==> src/rtl/ncl_pkg.sv <==
// ncl_pkg: shared definitions for the synchronous/NCL boundary blocks.
//   state_e      - transmitter handshake states
//   RAIL_*       - dual-rail encodings of one bit, packed as {t,f}
//   to_dual_rail - maps one single-rail bit to its DATA rail pair
package ncl_pkg;

    typedef enum logic [1:0] {
        S_IDLE = 2'd0,
        S_DATA = 2'd1,
        S_RTN  = 2'd2
    } state_e;

    localparam logic [1:0] RAIL_NULL = 2'b00;
    localparam logic [1:0] RAIL_0    = 2'b01;
    localparam logic [1:0] RAIL_1    = 2'b10;

    function automatic logic [1:0] to_dual_rail(input logic b);
        return b ? RAIL_1 : RAIL_0;
    endfunction

endpackage

==> src/rtl/ncl_sync2.sv <==
// ncl_sync2: two-flop synchronizer for an asynchronous level (e.g. an NCL
// completion acknowledge). Output follows input after two rising edges.
//   clk  - system clock
//   rst  - synchronous active-high reset, clears both flops
//   d    - asynchronous input
//   q    - synchronized output
module ncl_sync2 (
    input  logic clk,
    input  logic rst,
    input  logic d,
    output logic q
);

    logic meta_q;
    logic sync_q;

    always_ff @(posedge clk) begin
        if (rst) begin
            meta_q <= 1'b0;
            sync_q <= 1'b0;
        end else begin
            meta_q <= d;
            sync_q <= meta_q;
        end
    end

    assign q = sync_q;

endmodule

==> src/rtl/ncl_dr_tx.sv <==
// ncl_dr_tx: synchronous-to-NCL transmitter. Accepts single-rail words over
// a valid/ready handshake and drives them as whole-word dual-rail DATA
// wavefronts, followed by NULL, paced by the downstream acknowledge ki.
//   clk, rst        - clock, synchronous active-high reset
//   in_valid/ready  - source handshake; in_data captured on accept
//   dr_t / dr_f     - registered true/false rails
//   ki              - async acknowledge (1 = request data, 0 = request null)
//   err             - sticky watchdog timeout flag
//   tx_count        - completed DATA+NULL cycles, wrapping
module ncl_dr_tx
    import ncl_pkg::*;
#(
    parameter int unsigned WIDTH   = 4,
    parameter int unsigned TIMEOUT = 255,
    parameter int unsigned CNT_W   = 16
) (
    input  logic             clk,
    input  logic             rst,
    input  logic             in_valid,
    output logic             in_ready,
    input  logic [WIDTH-1:0] in_data,
    output logic [WIDTH-1:0] dr_t,
    output logic [WIDTH-1:0] dr_f,
    input  logic             ki,
    output logic             err,
    output logic [CNT_W-1:0] tx_count
);

    localparam int unsigned         WD_W   = $clog2(TIMEOUT + 1);
    localparam logic [WD_W-1:0]     WD_MAX = WD_W'(TIMEOUT);

    logic             ki_s;
    state_e           state_q, state_d;
    logic [WIDTH-1:0] rail_t_q, rail_f_q;
    logic [WIDTH-1:0] rail_t_d, rail_f_d;
    logic [WD_W-1:0]  wd_q, wd_d;
    logic             err_q, err_d;
    logic [CNT_W-1:0] cnt_q, cnt_d;
    logic             load_data;
    logic             hold_data;
    logic             waiting;

    ncl_sync2 u_ki_sync (
        .clk (clk),
        .rst (rst),
        .d   (ki),
        .q   (ki_s)
    );

    // Next-state, counters and watchdog. A ki_s transition always takes
    // priority over the watchdog: when the state advances, waiting stays 0,
    // so the counter clears and err cannot be raised on that edge.
    always_comb begin
        state_d   = state_q;
        load_data = 1'b0;
        hold_data = 1'b0;
        waiting   = 1'b0;
        cnt_d     = cnt_q;
        err_d     = err_q;
        wd_d      = '0;

        case (state_q)
            S_IDLE: begin
                if (in_valid && ki_s) begin
                    state_d   = S_DATA;
                    load_data = 1'b1;
                end
            end
            S_DATA: begin
                if (!ki_s) begin
                    state_d = S_RTN;
                    cnt_d   = cnt_q + 1'b1;
                end else begin
                    hold_data = 1'b1;
                    waiting   = 1'b1;
                end
            end
            S_RTN: begin
                if (ki_s) begin
                    state_d = S_IDLE;
                end else begin
                    waiting = 1'b1;
                end
            end
            default: begin
                state_d = S_IDLE;
            end
        endcase

        if (waiting) begin
            wd_d = (wd_q == WD_MAX) ? wd_q : wd_q + 1'b1;
            if (wd_d == WD_MAX) begin
                err_d = 1'b1;
            end
        end
    end

    // Per-bit rail selection: every bit takes the same branch, so the word
    // switches DATA<->NULL as a whole on a single edge.
    genvar gi;
    generate
        for (gi = 0; gi < WIDTH; gi++) begin : g_rail
            logic [1:0] pair;
            always_comb begin
                pair = RAIL_NULL;
                if (load_data) begin
                    pair = to_dual_rail(in_data[gi]);
                end else if (hold_data) begin
                    pair = {rail_t_q[gi], rail_f_q[gi]};
                end
            end
            assign rail_t_d[gi] = pair[1];
            assign rail_f_d[gi] = pair[0];
        end
    endgenerate

    always_ff @(posedge clk) begin
        if (rst) begin
            state_q  <= S_IDLE;
            rail_t_q <= '0;
            rail_f_q <= '0;
            wd_q     <= '0;
            err_q    <= 1'b0;
            cnt_q    <= '0;
        end else begin
            state_q  <= state_d;
            rail_t_q <= rail_t_d;
            rail_f_q <= rail_f_d;
            wd_q     <= wd_d;
            err_q    <= err_d;
            cnt_q    <= cnt_d;
        end
    end

    // Gated by rst so the source never sees ready while reset is applied,
    // even on the first reset cycle when ki_s may still be high.
    assign in_ready = !rst && (state_q == S_IDLE) && ki_s;
    assign dr_t     = rail_t_q;
    assign dr_f     = rail_f_q;
    assign err      = err_q;
    assign tx_count = cnt_q;

endmodule

==> config.mk <==
export PLATFORM = asap7
export DESIGN_NAME = ncl_dr_tx
export DESIGN_NICKNAME = d
export VERILOG_FILES = /design/src/rtl/ncl_pkg.sv /design/src/rtl/ncl_sync2.sv /design/src/rtl/ncl_dr_tx.sv
export SDC_FILE = /design/constraint.sdc
export NUM_CORES = 1
export LEC_CHECK = 0
export ABC_AREA = 0
export ABC_CLOCK_PERIOD_IN_PS = 360
export BUFFER_PORTS_ARGS = -buffer_cell BUFx2_ASAP7_75t_R
export CAP_MARGIN = 20
export CORE_ASPECT_RATIO = 1.5
export CORE_MARGIN = 0.75
export CORE_UTILIZATION = 60
export CORNER = BC
export CTS_CLUSTER_SIZE = 25
export DETAILED_ROUTE_END_ITERATION = 8
export HOLD_SLACK_MARGIN = 12.0
export PLACE_DENSITY = 0.93
export SLEW_MARGIN = 20
export SYNTH_ARGS = -nofsm -noshare
export SYNTH_HDL_FRONTEND = slang
export SYNTH_SLANG_ARGS = --single-unit
==> constraint.sdc <==
# times in ps, capacitances in fF
create_clock -name clk -period 360 [get_ports clk]
set_input_delay 0 -clock clk [delete_from_list [all_inputs] [get_ports clk]]
set_output_delay 0 -clock clk [all_outputs]
set_load 1 [all_outputs]
==> flow_summary.toml, run 1 <==
[setup_path]
required_ps = 390
r2r-start = "tx_count[2]"
ff2ff_setup_slack_ps = 145
crit_path_start_kind = "register"
cp.arrival_ps = 246
crit_type = "register to register"
crit_path_end_kind = "register"
reg2reg_depth = 5
crit_path_end = "tx_count[14]"
path_max_fanout = 12
startpoint = "tx_count[2]"
r2r-end = "tx_count[14]"

[drt]
firstDrtPassIters = 2
drc = 0
m4_length_um = 32
drt-total-wl_um = 434
wl_m2_um = 144
ant_nets = 0
wl_per_cell_um = 1.418
drtIter0Drc = 43
wl_m3_um = 246
viasPerCell = 5.719
vias = 1750

[finish]
final_area_um2 = 30.27
utilization_pct = 77.23
layout-drive-gt1-share_pct = 42.00
final_nets = 258
syn2layout_area_growth_pct = 24.24
diodes = 0
finalNonFillerCells = 306

[timing]
fmax_ghz = 4.641
rsz0062_at_grt = "false"
skew_ps = 3.148
fin_crit_ps = 215.5
tns_ps = 0
hold_violations = 0
fin_hold_ws_ps = 18.47
worst_pin_slew_ps = 122.2
timing.final.setup_violations = 0
relSlewSlack_pct = 61.80
slew_viol_final = 0
post-route-period-util_pct = 59.86

[clock_network]
ctsHtreeMaxLevel = 2
tritoncts = "built"
cts_resized = 0
cts_setup_buffers = 0
clock_latency_ps = 38
cts-hold-fix-buffers = 28
clk_pin_slew_worst_paths_ps = 24
clk_path_buf_depth = 2
numCtsBuffers = 5
ctsRootBufferMaster = "BUFx2"
cts.sinks = 37

[placement]
place_area_um2 = 27.67
dpl.hpwl_um = 268.3
gp_congestion = 0.4745
portBuffers = 33
dp_cells = 271

[floorplanning]
die_h_um = 9.303
rows = 28
die_w_um = 6.702
initial_core_util_pct = 62.16
core_um2 = 39.19
io_pins = 34
dieArea_um2 = 62.35

[logic_synthesis]
syn-cell-area_um2 = 24.36
ys_types = 23
syn_inst = 191
ys_warn_count = 1
synth.avg_cell_area_um2 = 0.1276
synth_fp_nets = 199
yosysSeqAreaShare_pct = 44.28
synth_seq_cells = 37

[power_and_ir_drop]
p_leak_nw = 18.44
ir_drop_uv = 3349
power_density_mw_per_mm2 = 8254

[grt]
grt_pass1_wl_um = 742
overflow = 0
grt_pass1_vias = 1722
grt_max_degree = 26
grt_use_total_pct = 9.458

[outcome]
status = "finished clean"

[job]
cap_violations = 0

[hold_path]
hold_class = "primary input to register"
-- through the flow --
| stage | worst slack, ps | power, mW |
|---|---|---|
| after floorplan | 157.2 | 0.1692 |
| after global placement | 146.7 | 0.1718 |
| after detailed placement | 143.6 | 0.1718 |
| after CTS | 145.1 | 0.2493 |
| after global routing | 138.2 | 0.2541 |
| final | 144.5 | 0.2498 |
-- critical path: stages, from the launching register on --
cell      delay [ps]
DFFHQNx1          47
OR4x1             31
OR5x1             60
OR4x1             38
NAND2x1           10
AND3x2            21
-- worst min path at each step --
stage | start | to | slack (ps) | depth (start not counted)
2_1_floorplan | ki | u_ki_sync.meta_q | 2 | 1
3_3_place_gp | ki | u_ki_sync.meta_q | 14 | 2
3_5_place_dp | ki | u_ki_sync.meta_q | 14 | 2
4_1_cts | in_valid | dr_t[0] | 16 | 5
5_1_grt | ki | u_ki_sync.meta_q | 19 | 6
6_report | in_valid | dr_t[3] | 18 | 5
-- state kept, by name, indices dropped and copies added, names as in the netlist --
| name | flops |
|---|---|
| tx_count | 16 |
| wd_q | 8 |
| dr_f | 4 |
| dr_t | 4 |
| state_q | 2 |
| err | 1 |
| u_ki_sync.meta_q | 1 |
| u_ki_sync.q | 1 |
-- Yosys cell counts (all sizes together) --
| master | instances | area [um2] |
|---|---|---|
| AND2 | 18 | 1.575 |
| NAND2 | 10 | 0.8748 |
| OAI22 | 4 | 0.5832 |
| OR2 | 6 | 0.5249 |
| AO21 | 5 | 0.4374 |
| AOI21 | 4 | 0.4666 |
| OR3 | 13 | 1.137 |
| XOR2 | 3 | 0.4811 |
| OR5 | 2 | 0.2333 |
| INV | 31 | 1.356 |
| AND4 | 2 | 0.2041 |
| OAI21 | 6 | 0.6998 |
| NOR2 | 10 | 0.8748 |
| AND3 | 12 | 1.064 |
| DFFHQN | 37 | 10.79 |
| OA21 | 4 | 0.4082 |
| OR4 | 8 | 0.8165 |
| BUF | 9 | 0.7290 |
| OA211 | 1 | 0.1166 |
| XNOR2 | 6 | 0.9914 |
-- area by class of cell --
type / count / area (um2)
clock buffer: 7 / 0.5540
fill: 189 / 8.923
inverter: 31 / 1.356
multi-input combinational: 114 / 11.49
sequential: 37 / 10.79
tap: 56 / 1.633
timing repair buffer: 61 / 4.447
-- cells in the final DEF, fill, tap and decap left out --
cell	synthesis	routed
BUFx4f	0	1
DFFHQNx1	37	37
BUFx2	8	67
OA211x2	1	1
AND3x2	1	1
OR4x1	8	8
AO21x1	5	5
OAI22x1	4	4
OR5x1	2	2
NOR2x1	10	10
AOI21x1	4	4
AND3x1	11	11
AND4x1	2	2
XOR2x2	3	3
INVx1	31	31
XNOR2x2	4	4
OR3x1	13	13
NAND2x1	10	10
OR2x2	6	6
XNOR2x1	2	2
OA21x2	4	4
OAI21x1	6	6
AND2x2	18	18
-- report_power, final --
| group | internal [mW] | switching [mW] | leakage [nW] |
|---|---|---|---|
| Clock | 0.0290 | 0.0493 | 0.348 |
| Combinational | 0.00812 | 0.00710 | 12.0 |
| Sequential | 0.155 | 0.00134 | 6.10 |
-- layer usage --
layer  global-route usage (%)  part of all wire [%]  vias up
M5                      2.913                   2.5        0
M2                      18.29                    33      918
M7                          0                     0        -
M4                      2.883                   7.4       23
M1                          -                     -      725
M3                      21.29                    57       84
M6                          0                     0        0
-- kinds of logic after synthesis --
logic type	synth area share [%]
AOI/OAI and AO/OA	11.13
DFF	44.28
buffers and inverters	8.558
and+or+nand+nor	29.98
xor gates and xnor gates	6.044
(Power assumes the default switching activity.)
==> run 2, diff against run 1 <==
--- a/config.mk
+++ b/config.mk
@@ -5,18 +5,18 @@
 export SDC_FILE = /design/constraint.sdc
 export NUM_CORES = 1
 export LEC_CHECK = 0
-export ABC_AREA = 0
-export ABC_CLOCK_PERIOD_IN_PS = 360
+export ABC_AREA = 1
+export ABC_CLOCK_PERIOD_IN_PS = 190
 export BUFFER_PORTS_ARGS = -buffer_cell BUFx2_ASAP7_75t_R
 export CAP_MARGIN = 20
 export CORE_ASPECT_RATIO = 1.5
 export CORE_MARGIN = 0.75
-export CORE_UTILIZATION = 60
+export CORE_UTILIZATION = 51
 export CORNER = BC
 export CTS_CLUSTER_SIZE = 25
 export DETAILED_ROUTE_END_ITERATION = 8
 export HOLD_SLACK_MARGIN = 12.0
-export PLACE_DENSITY = 0.93
+export PLACE_DENSITY = 0.85
 export SLEW_MARGIN = 20
 export SYNTH_ARGS = -nofsm -noshare
 export SYNTH_HDL_FRONTEND = slang
==> constraint.sdc (replaced) <==
# times in ps, capacitances in fF
create_clock -name clk -period 190 [get_ports clk]
set_input_delay 0 -clock clk [delete_from_list [all_inputs] [get_ports clk]]
set_output_delay 0 -clock clk [all_outputs]
set_load 1 [all_outputs]
==> flow_summary.toml, run 2 <==
[logic_synthesis]
yosysTopAreaCellShare_pct = 41.81
ys_types = 25
async_reset_ff_share_pct = 0
ys_top_cells_by_area = "DFFHQNx1 (42%), INVx1 (8.1%), NOR2x1 (6.4%), AND2x2 (5.1%), NAND2x1 (4.7%)"
ys_warn_count = 1
synth_seq_cells = 37
ys.flop_type = "DFFHQNx1"
synth.avg_cell_area_um2 = 0.1235
yosysSeqAreaShare_pct = 41.81
synth.most_common_cell = "INVx1"
syn_inst = 209
yosys.area.top_type = "DFFHQNx1"
syn-cell-area_um2 = 25.81
synth_fp_nets = 217
synth_common_cells = "INVx1 (48), DFFHQNx1 (37), NOR2x1 (19), AND2x2 (15), NAND2x1 (14)"

[clock_network]
cts.sinks = 37
clock_latency_ps = 39
tritoncts = "built"
clk_pin_slew_worst_paths_ps = 25
ctsRootBufferMaster = "BUFx2"
ctsHtreeMaxLevel = 2
numCtsBuffers = 5
clk_path_buf_depth = 2
cts_setup_buffers = 0

[setup_path]
slowest_delay_ps = 48
crit_type = "register to register"
crit_path_end_kind = "register"
r2r-start = "tx_count[1]"
slowest_stage = "DFFHQNx1"
worst-path-buf-inv = 0
path_cells = "NOR2x2 -> NAND2x2 -> NOR2x2 -> NAND3x2 -> NOR3x2 -> NAND2x2 -> OAI21x1 -> AOI21x1"
required_ps = 219
ff2ff_setup_slack_ps = 8
reg2reg_depth = 8
cp.arrival_ps = 211
cp_top_family = "simple AND/OR/NAND/NOR gates"
path_max_fanout = 4
crit_cells = 8
crit_path_start_kind = "register"
startpoint = "tx_count[1]"

[floorplanning]
die_w_um = 7.308
initial_core_util_pct = 51.69
core_um2 = 49.92
die_h_um = 10.21
rows = 32
dieArea_um2 = 74.63
io_pins = 34

[power_and_ir_drop]
power_density_mw_per_mm2 = 14550
p_leak_nw = 20.62
ir_drop_uv = 7257
finalPower_uw = 481.2

[outcome]
status = "finished clean"

[hold_path]
hold_path.startpoint = "ki"
hold_class = "primary input to register"
hold_depth = 6

[grt]
use_m2_pct = 14.06
top_usage_layer = "M3"
overflow = 0
grt_use_m3_pct = 18.16
m4_usage_pct = 1.689
grt_pass1_wl_um = 726
grt_use_total_pct = 7.830
grt_pass1_vias = 1820
grt_max_degree = 15

[drt]
wl_per_cell_um = 1.247
vias = 1843
drc = 0
firstDrtPassIters = 2
ant_nets = 0
wl_m2_um = 141
viasPerCell = 5.358
drtIter0Drc = 34
drt-total-wl_um = 429
wl_m3_um = 240
m4_length_um = 26

[finish]
final_nets = 288
diodes = 0
layout-drive-gt1-share_pct = 42.86
syn2layout_area_growth_pct = 28.19
largest_reg_flops = 16
final_area_um2 = 33.08
final_cell_mix = "BUFx2 (66), INVx1 (48), DFFHQNx1 (37), NOR2x1 (19), AND2x2 (15)"
finalNonFillerCells = 344
final_common_cell = "BUFx2"

[timing]
fmax_ghz = 5.491
fin_crit_ps = 182.1
relSlewSlack_pct = 73.72
rsz0062_at_grt = "true"
worst_pin_slew_ps = 84.10
post-route-period-util_pct = 95.85
slew_viol_final = 0
skew_ps = 3.474
timing.final.setup_violations = 0
fin_hold_ws_ps = 18.82
hold_violations = 0

[placement]
dp_cells = 310
dpl.hpwl_um = 299.9
gp_congestion = 0.4572
portBuffers = 33
place_area_um2 = 30.43

[job]
cap_violations = 0
==> run 2: changes by cell type in the layout (fill, tap and decap cells not counted), sizes merged, moves of 6 or more <==
cell,change
NOR2,+13
NAND2,+6
AO32,+8
BUF,+8
OR3,-12
INV,+19
OR2,-6
OR4,-8
XNOR2,-6
==> run 2: per-stage QoR <==
step | setup TNS, ps | setup WS (ps) | utilization (%)
final | 0 | 7.882 | 66.27
after global routing | -1.392 | -1.392 | 66.27
after CTS | 0 | 5.548 | 66.00
after detailed placement | 0 | 4.220 | 60.95
after global placement | 0 | 8.327 | 60.95
after floorplan | 0 | 6.536 | -
==> run 2: timing repair <==
| action | in CTS | in global routing |
|---|---|---|
| resized for setup | 0 | 1 |
| hold buffers | 27 | 0 |
| endpoints found under the hold margin | 21 | 0 |
| setup endpoints to repair | 0 | 2 |
==> run 2: cell type report <==
| type | instances | area, um2 |
|---|---|---|
| clock buffers | 7 | 0.5540 |
| fillers | 299 | 16.84 |
| inverters | 50 | 2.216 |
| multi-input cells | 117 | 12.50 |
| flip-flops and latches | 37 | 10.79 |
| well taps | 64 | 1.866 |
| repair buffers | 69 | 5.161 |
==> run 2: kinds of logic after synthesis <==
group,synth area share [%]
buf+inv,10.28
xor+xnor,1.243
flops,41.81
compound gates,16.27
simple gates,30.40
==> run 2: routing by layer <==
layer	vias up	share of wire, %
M1	790	-
M2	950	33
M3	78	56
M4	25	6.1
M5	0	4.9
M6	0	0
M7	-	0
==> run 2: worst register-to-register path, delay by kind of cell (launching register included) <==
kind	cells	stage delay, ps
simple gates	6	102
flops	1	48
compound gates	2	22
==> run 2: power by group <==
group | internal [mW] | leakage, nW | switching [mW]
clock | 0.0549 | 0.348 | 0.0931
sequential | 0.294 | 6.10 | 0.00166
combinational | 0.0197 | 14.2 | 0.0181
total | 0.368 | 20.6 | 0.113
==> run 2: path summary, 6_finish.rpt <==
path	to
setup / recovery	tx_count[12]
hold / removal	u_ki_sync.meta_q
setup reg to reg	tx_count[12]
hold reg to reg	u_ki_sync.q
==> run 3, diff against run 2 <==
--- a/config.mk
+++ b/config.mk
@@ -9,14 +9,16 @@
 export ABC_CLOCK_PERIOD_IN_PS = 190
 export BUFFER_PORTS_ARGS = -buffer_cell BUFx2_ASAP7_75t_R
 export CAP_MARGIN = 20
+export CELL_PAD_IN_SITES_DETAIL_PLACEMENT = 1
+export CELL_PAD_IN_SITES_GLOBAL_PLACEMENT = 1
 export CORE_ASPECT_RATIO = 1.5
 export CORE_MARGIN = 0.75
-export CORE_UTILIZATION = 51
+export CORE_UTILIZATION = 39
 export CORNER = BC
 export CTS_CLUSTER_SIZE = 25
 export DETAILED_ROUTE_END_ITERATION = 8
 export HOLD_SLACK_MARGIN = 12.0
-export PLACE_DENSITY = 0.85
+export PLACE_DENSITY = 0.83
 export SLEW_MARGIN = 20
 export SYNTH_ARGS = -nofsm -noshare
 export SYNTH_HDL_FRONTEND = slang
==> flow_summary.toml, run 3 (same netlist as run 2, synthesis figures left out) <==
[hold_path]
hold_depth = 6
holdPathEnd = "u_ki_sync.meta_q"
hold_path.startpoint = "ki"
hold_class = "primary input to register"

[setup_path]
r2r-end = "tx_count[12]"
required_ps = 221
crit_path_end_kind = "register"
r2r-start = "tx_count[1]"
startpoint = "tx_count[1]"
cp.arrival_ps = 212
ff2ff_setup_slack_ps = 9
crit_path_start_kind = "register"
path_max_fanout = 4
reg2reg_depth = 8
crit_type = "register to register"

[drt]
vias = 1900
wl_m3_um = 267
drtIter0Drc = 29
drt-total-wl_um = 478
firstDrtPassIters = 2
m4_length_um = 27
ant_nets = 0
viasPerCell = 5.249
wl_m2_um = 166
wl_per_cell_um = 1.320
drc = 0

[clock_network]
clock_latency_ps = 41
ctsHtreeMaxLevel = 2
clk_path_buf_depth = 2
numCtsBuffers = 5
ctsRootBufferMaster = "BUFx2"
tritoncts = "built"
cts.sinks = 37
clk_pin_slew_worst_paths_ps = 30

[timing]
worst_pin_slew_ps = 58.35
hold_violations = 0
fin_hold_ws_ps = 15.73
relSlewSlack_pct = 81.76
fin_crit_ps = 180.7
post-route-period-util_pct = 95.10
skew_ps = 4.512
slew_viol_final = 0
fmax_ghz = 5.534
timing.final.setup_violations = 0

[finish]
diodes = 0
final_nets = 297
syn2layout_area_growth_pct = 32.26
final_common_cell = "BUFx2"
final_area_um2 = 34.13
layout-drive-gt1-share_pct = 44.83
final_cell_mix = "BUFx2 (68), INVx1 (48), DFFHQNx1 (37), NOR2x1 (19)"
largest_reg_flops = 16

[power_and_ir_drop]
pwr-share-comb_pct = 7.8
p_switching_uw = 133.7
seqPwrFrac_pct = 59.7
p_int_uw = 361.4
clkPwrFrac_pct = 32.5
ir_drop_uv = 3133
finalPower_uw = 495.1
p_leak_nw = 21.64
swShare_pct = 27.00
power_density_mw_per_mm2 = 14510

[placement]
place_area_um2 = 30.66
dpl.hpwl_um = 330.4
portBuffers = 33
gp_congestion = 0.5297

[floorplanning]
core_um2 = 64.04
io_pins = 34
initial_core_util_pct = 40.30
die_h_um = 11.46
rows = 36
dieArea_um2 = 93.31
die_w_um = 8.141

[grt]
grt_pass1_wl_um = 831
grt_max_degree = 25
overflow = 0
grt_pass1_vias = 2013
grt_use_total_pct = 6.824

[outcome]
status = "finished clean"

[job]
cap_violations = 0
## run 3: cell types whose count changed in the layout (fill, tap and decap cells not counted)
cell	before	now
INVx6	0	1
BUFx4f	1	0
BUFx2	66	68
INVx3	0	2
BUFx3	9	15
## run 3: area by class of cell
type	count	area, um2
clock buffer	5	0.3645
fill	495	29.90
timing repair buffer	78	5.905
multi-input combinational	117	12.50
clock inverter	3	0.2624
tap	72	2.100
inverter	50	2.216
sequential	37	10.79
## run 3: through the flow
step	TNS (ps)	setup slack (ps)	instances	utilization, %
after floorplan	0	6.536	209	-
after global placement	0	9.015	318	47.88
after detailed placement	0	4.256	318	47.88
after CTS	0	4.404	356	52.28
after global routing	-0.6907	-0.6907	362	53.30
final	0	9.305	362	53.30
## run 3: power by group through the flow
stage	Clock [mW]	Combinational, mW	Sequential [mW]
after floorplan	0	0.0200	0.308
after global placement	0	0.0273	0.308
after detailed placement	0	0.0275	0.308
after CTS	0.164	0.0380	0.296
after global routing	0.173	0.0407	0.296
final	0.161	0.0384	0.296
## run 3: worst max path at each step
| stage | depth (start not counted) | endpoint | slack [ps] |
|---|---|---|---|
| 2_1_floorplan | 7 | tx_count[14] | 7 |
| 3_3_place_gp | 8 | tx_count[15] | 9 |
| 3_5_place_dp | 8 | tx_count[14] | 4 |
| 4_1_cts | 8 | tx_count[15] | 4 |
| 5_1_grt | 8 | tx_count[12] | -0.7 |
| 6_report | 8 | tx_count[12] | 9 |
## run 3: worst max-delay path, cell delays in order, from the launching register on
cell and delay, ps:
DFFHQNx1 48, NOR2x2 16, NAND2x2 13, NOR2x2 13, NAND3x2 20, NOR3x2 20, NAND2x2 19, OAI21x1 10
AOI21x1 11
## run 3: repair_timing
action	CTS	global route
hold endpoints to repair	21	0
hold buffers	30	0
setup endpoints to repair	0	2
resized for setup	0	1
setup buffers	0	6
## run 3: per-layer routing
| layer | GRT usage [%] | share of wire [%] | vias up |
|---|---|---|---|
| M2 | 11.84 | 35 | 1006 |
| M6 | 0 | 0 | 0 |
| M4 | 2.393 | 5.6 | 25 |
| M1 | - | - | 809 |
| M3 | 15.78 | 56 | 60 |
| M5 | 2.861 | 3.6 | 0 |
| M7 | 0 | 0 | - |
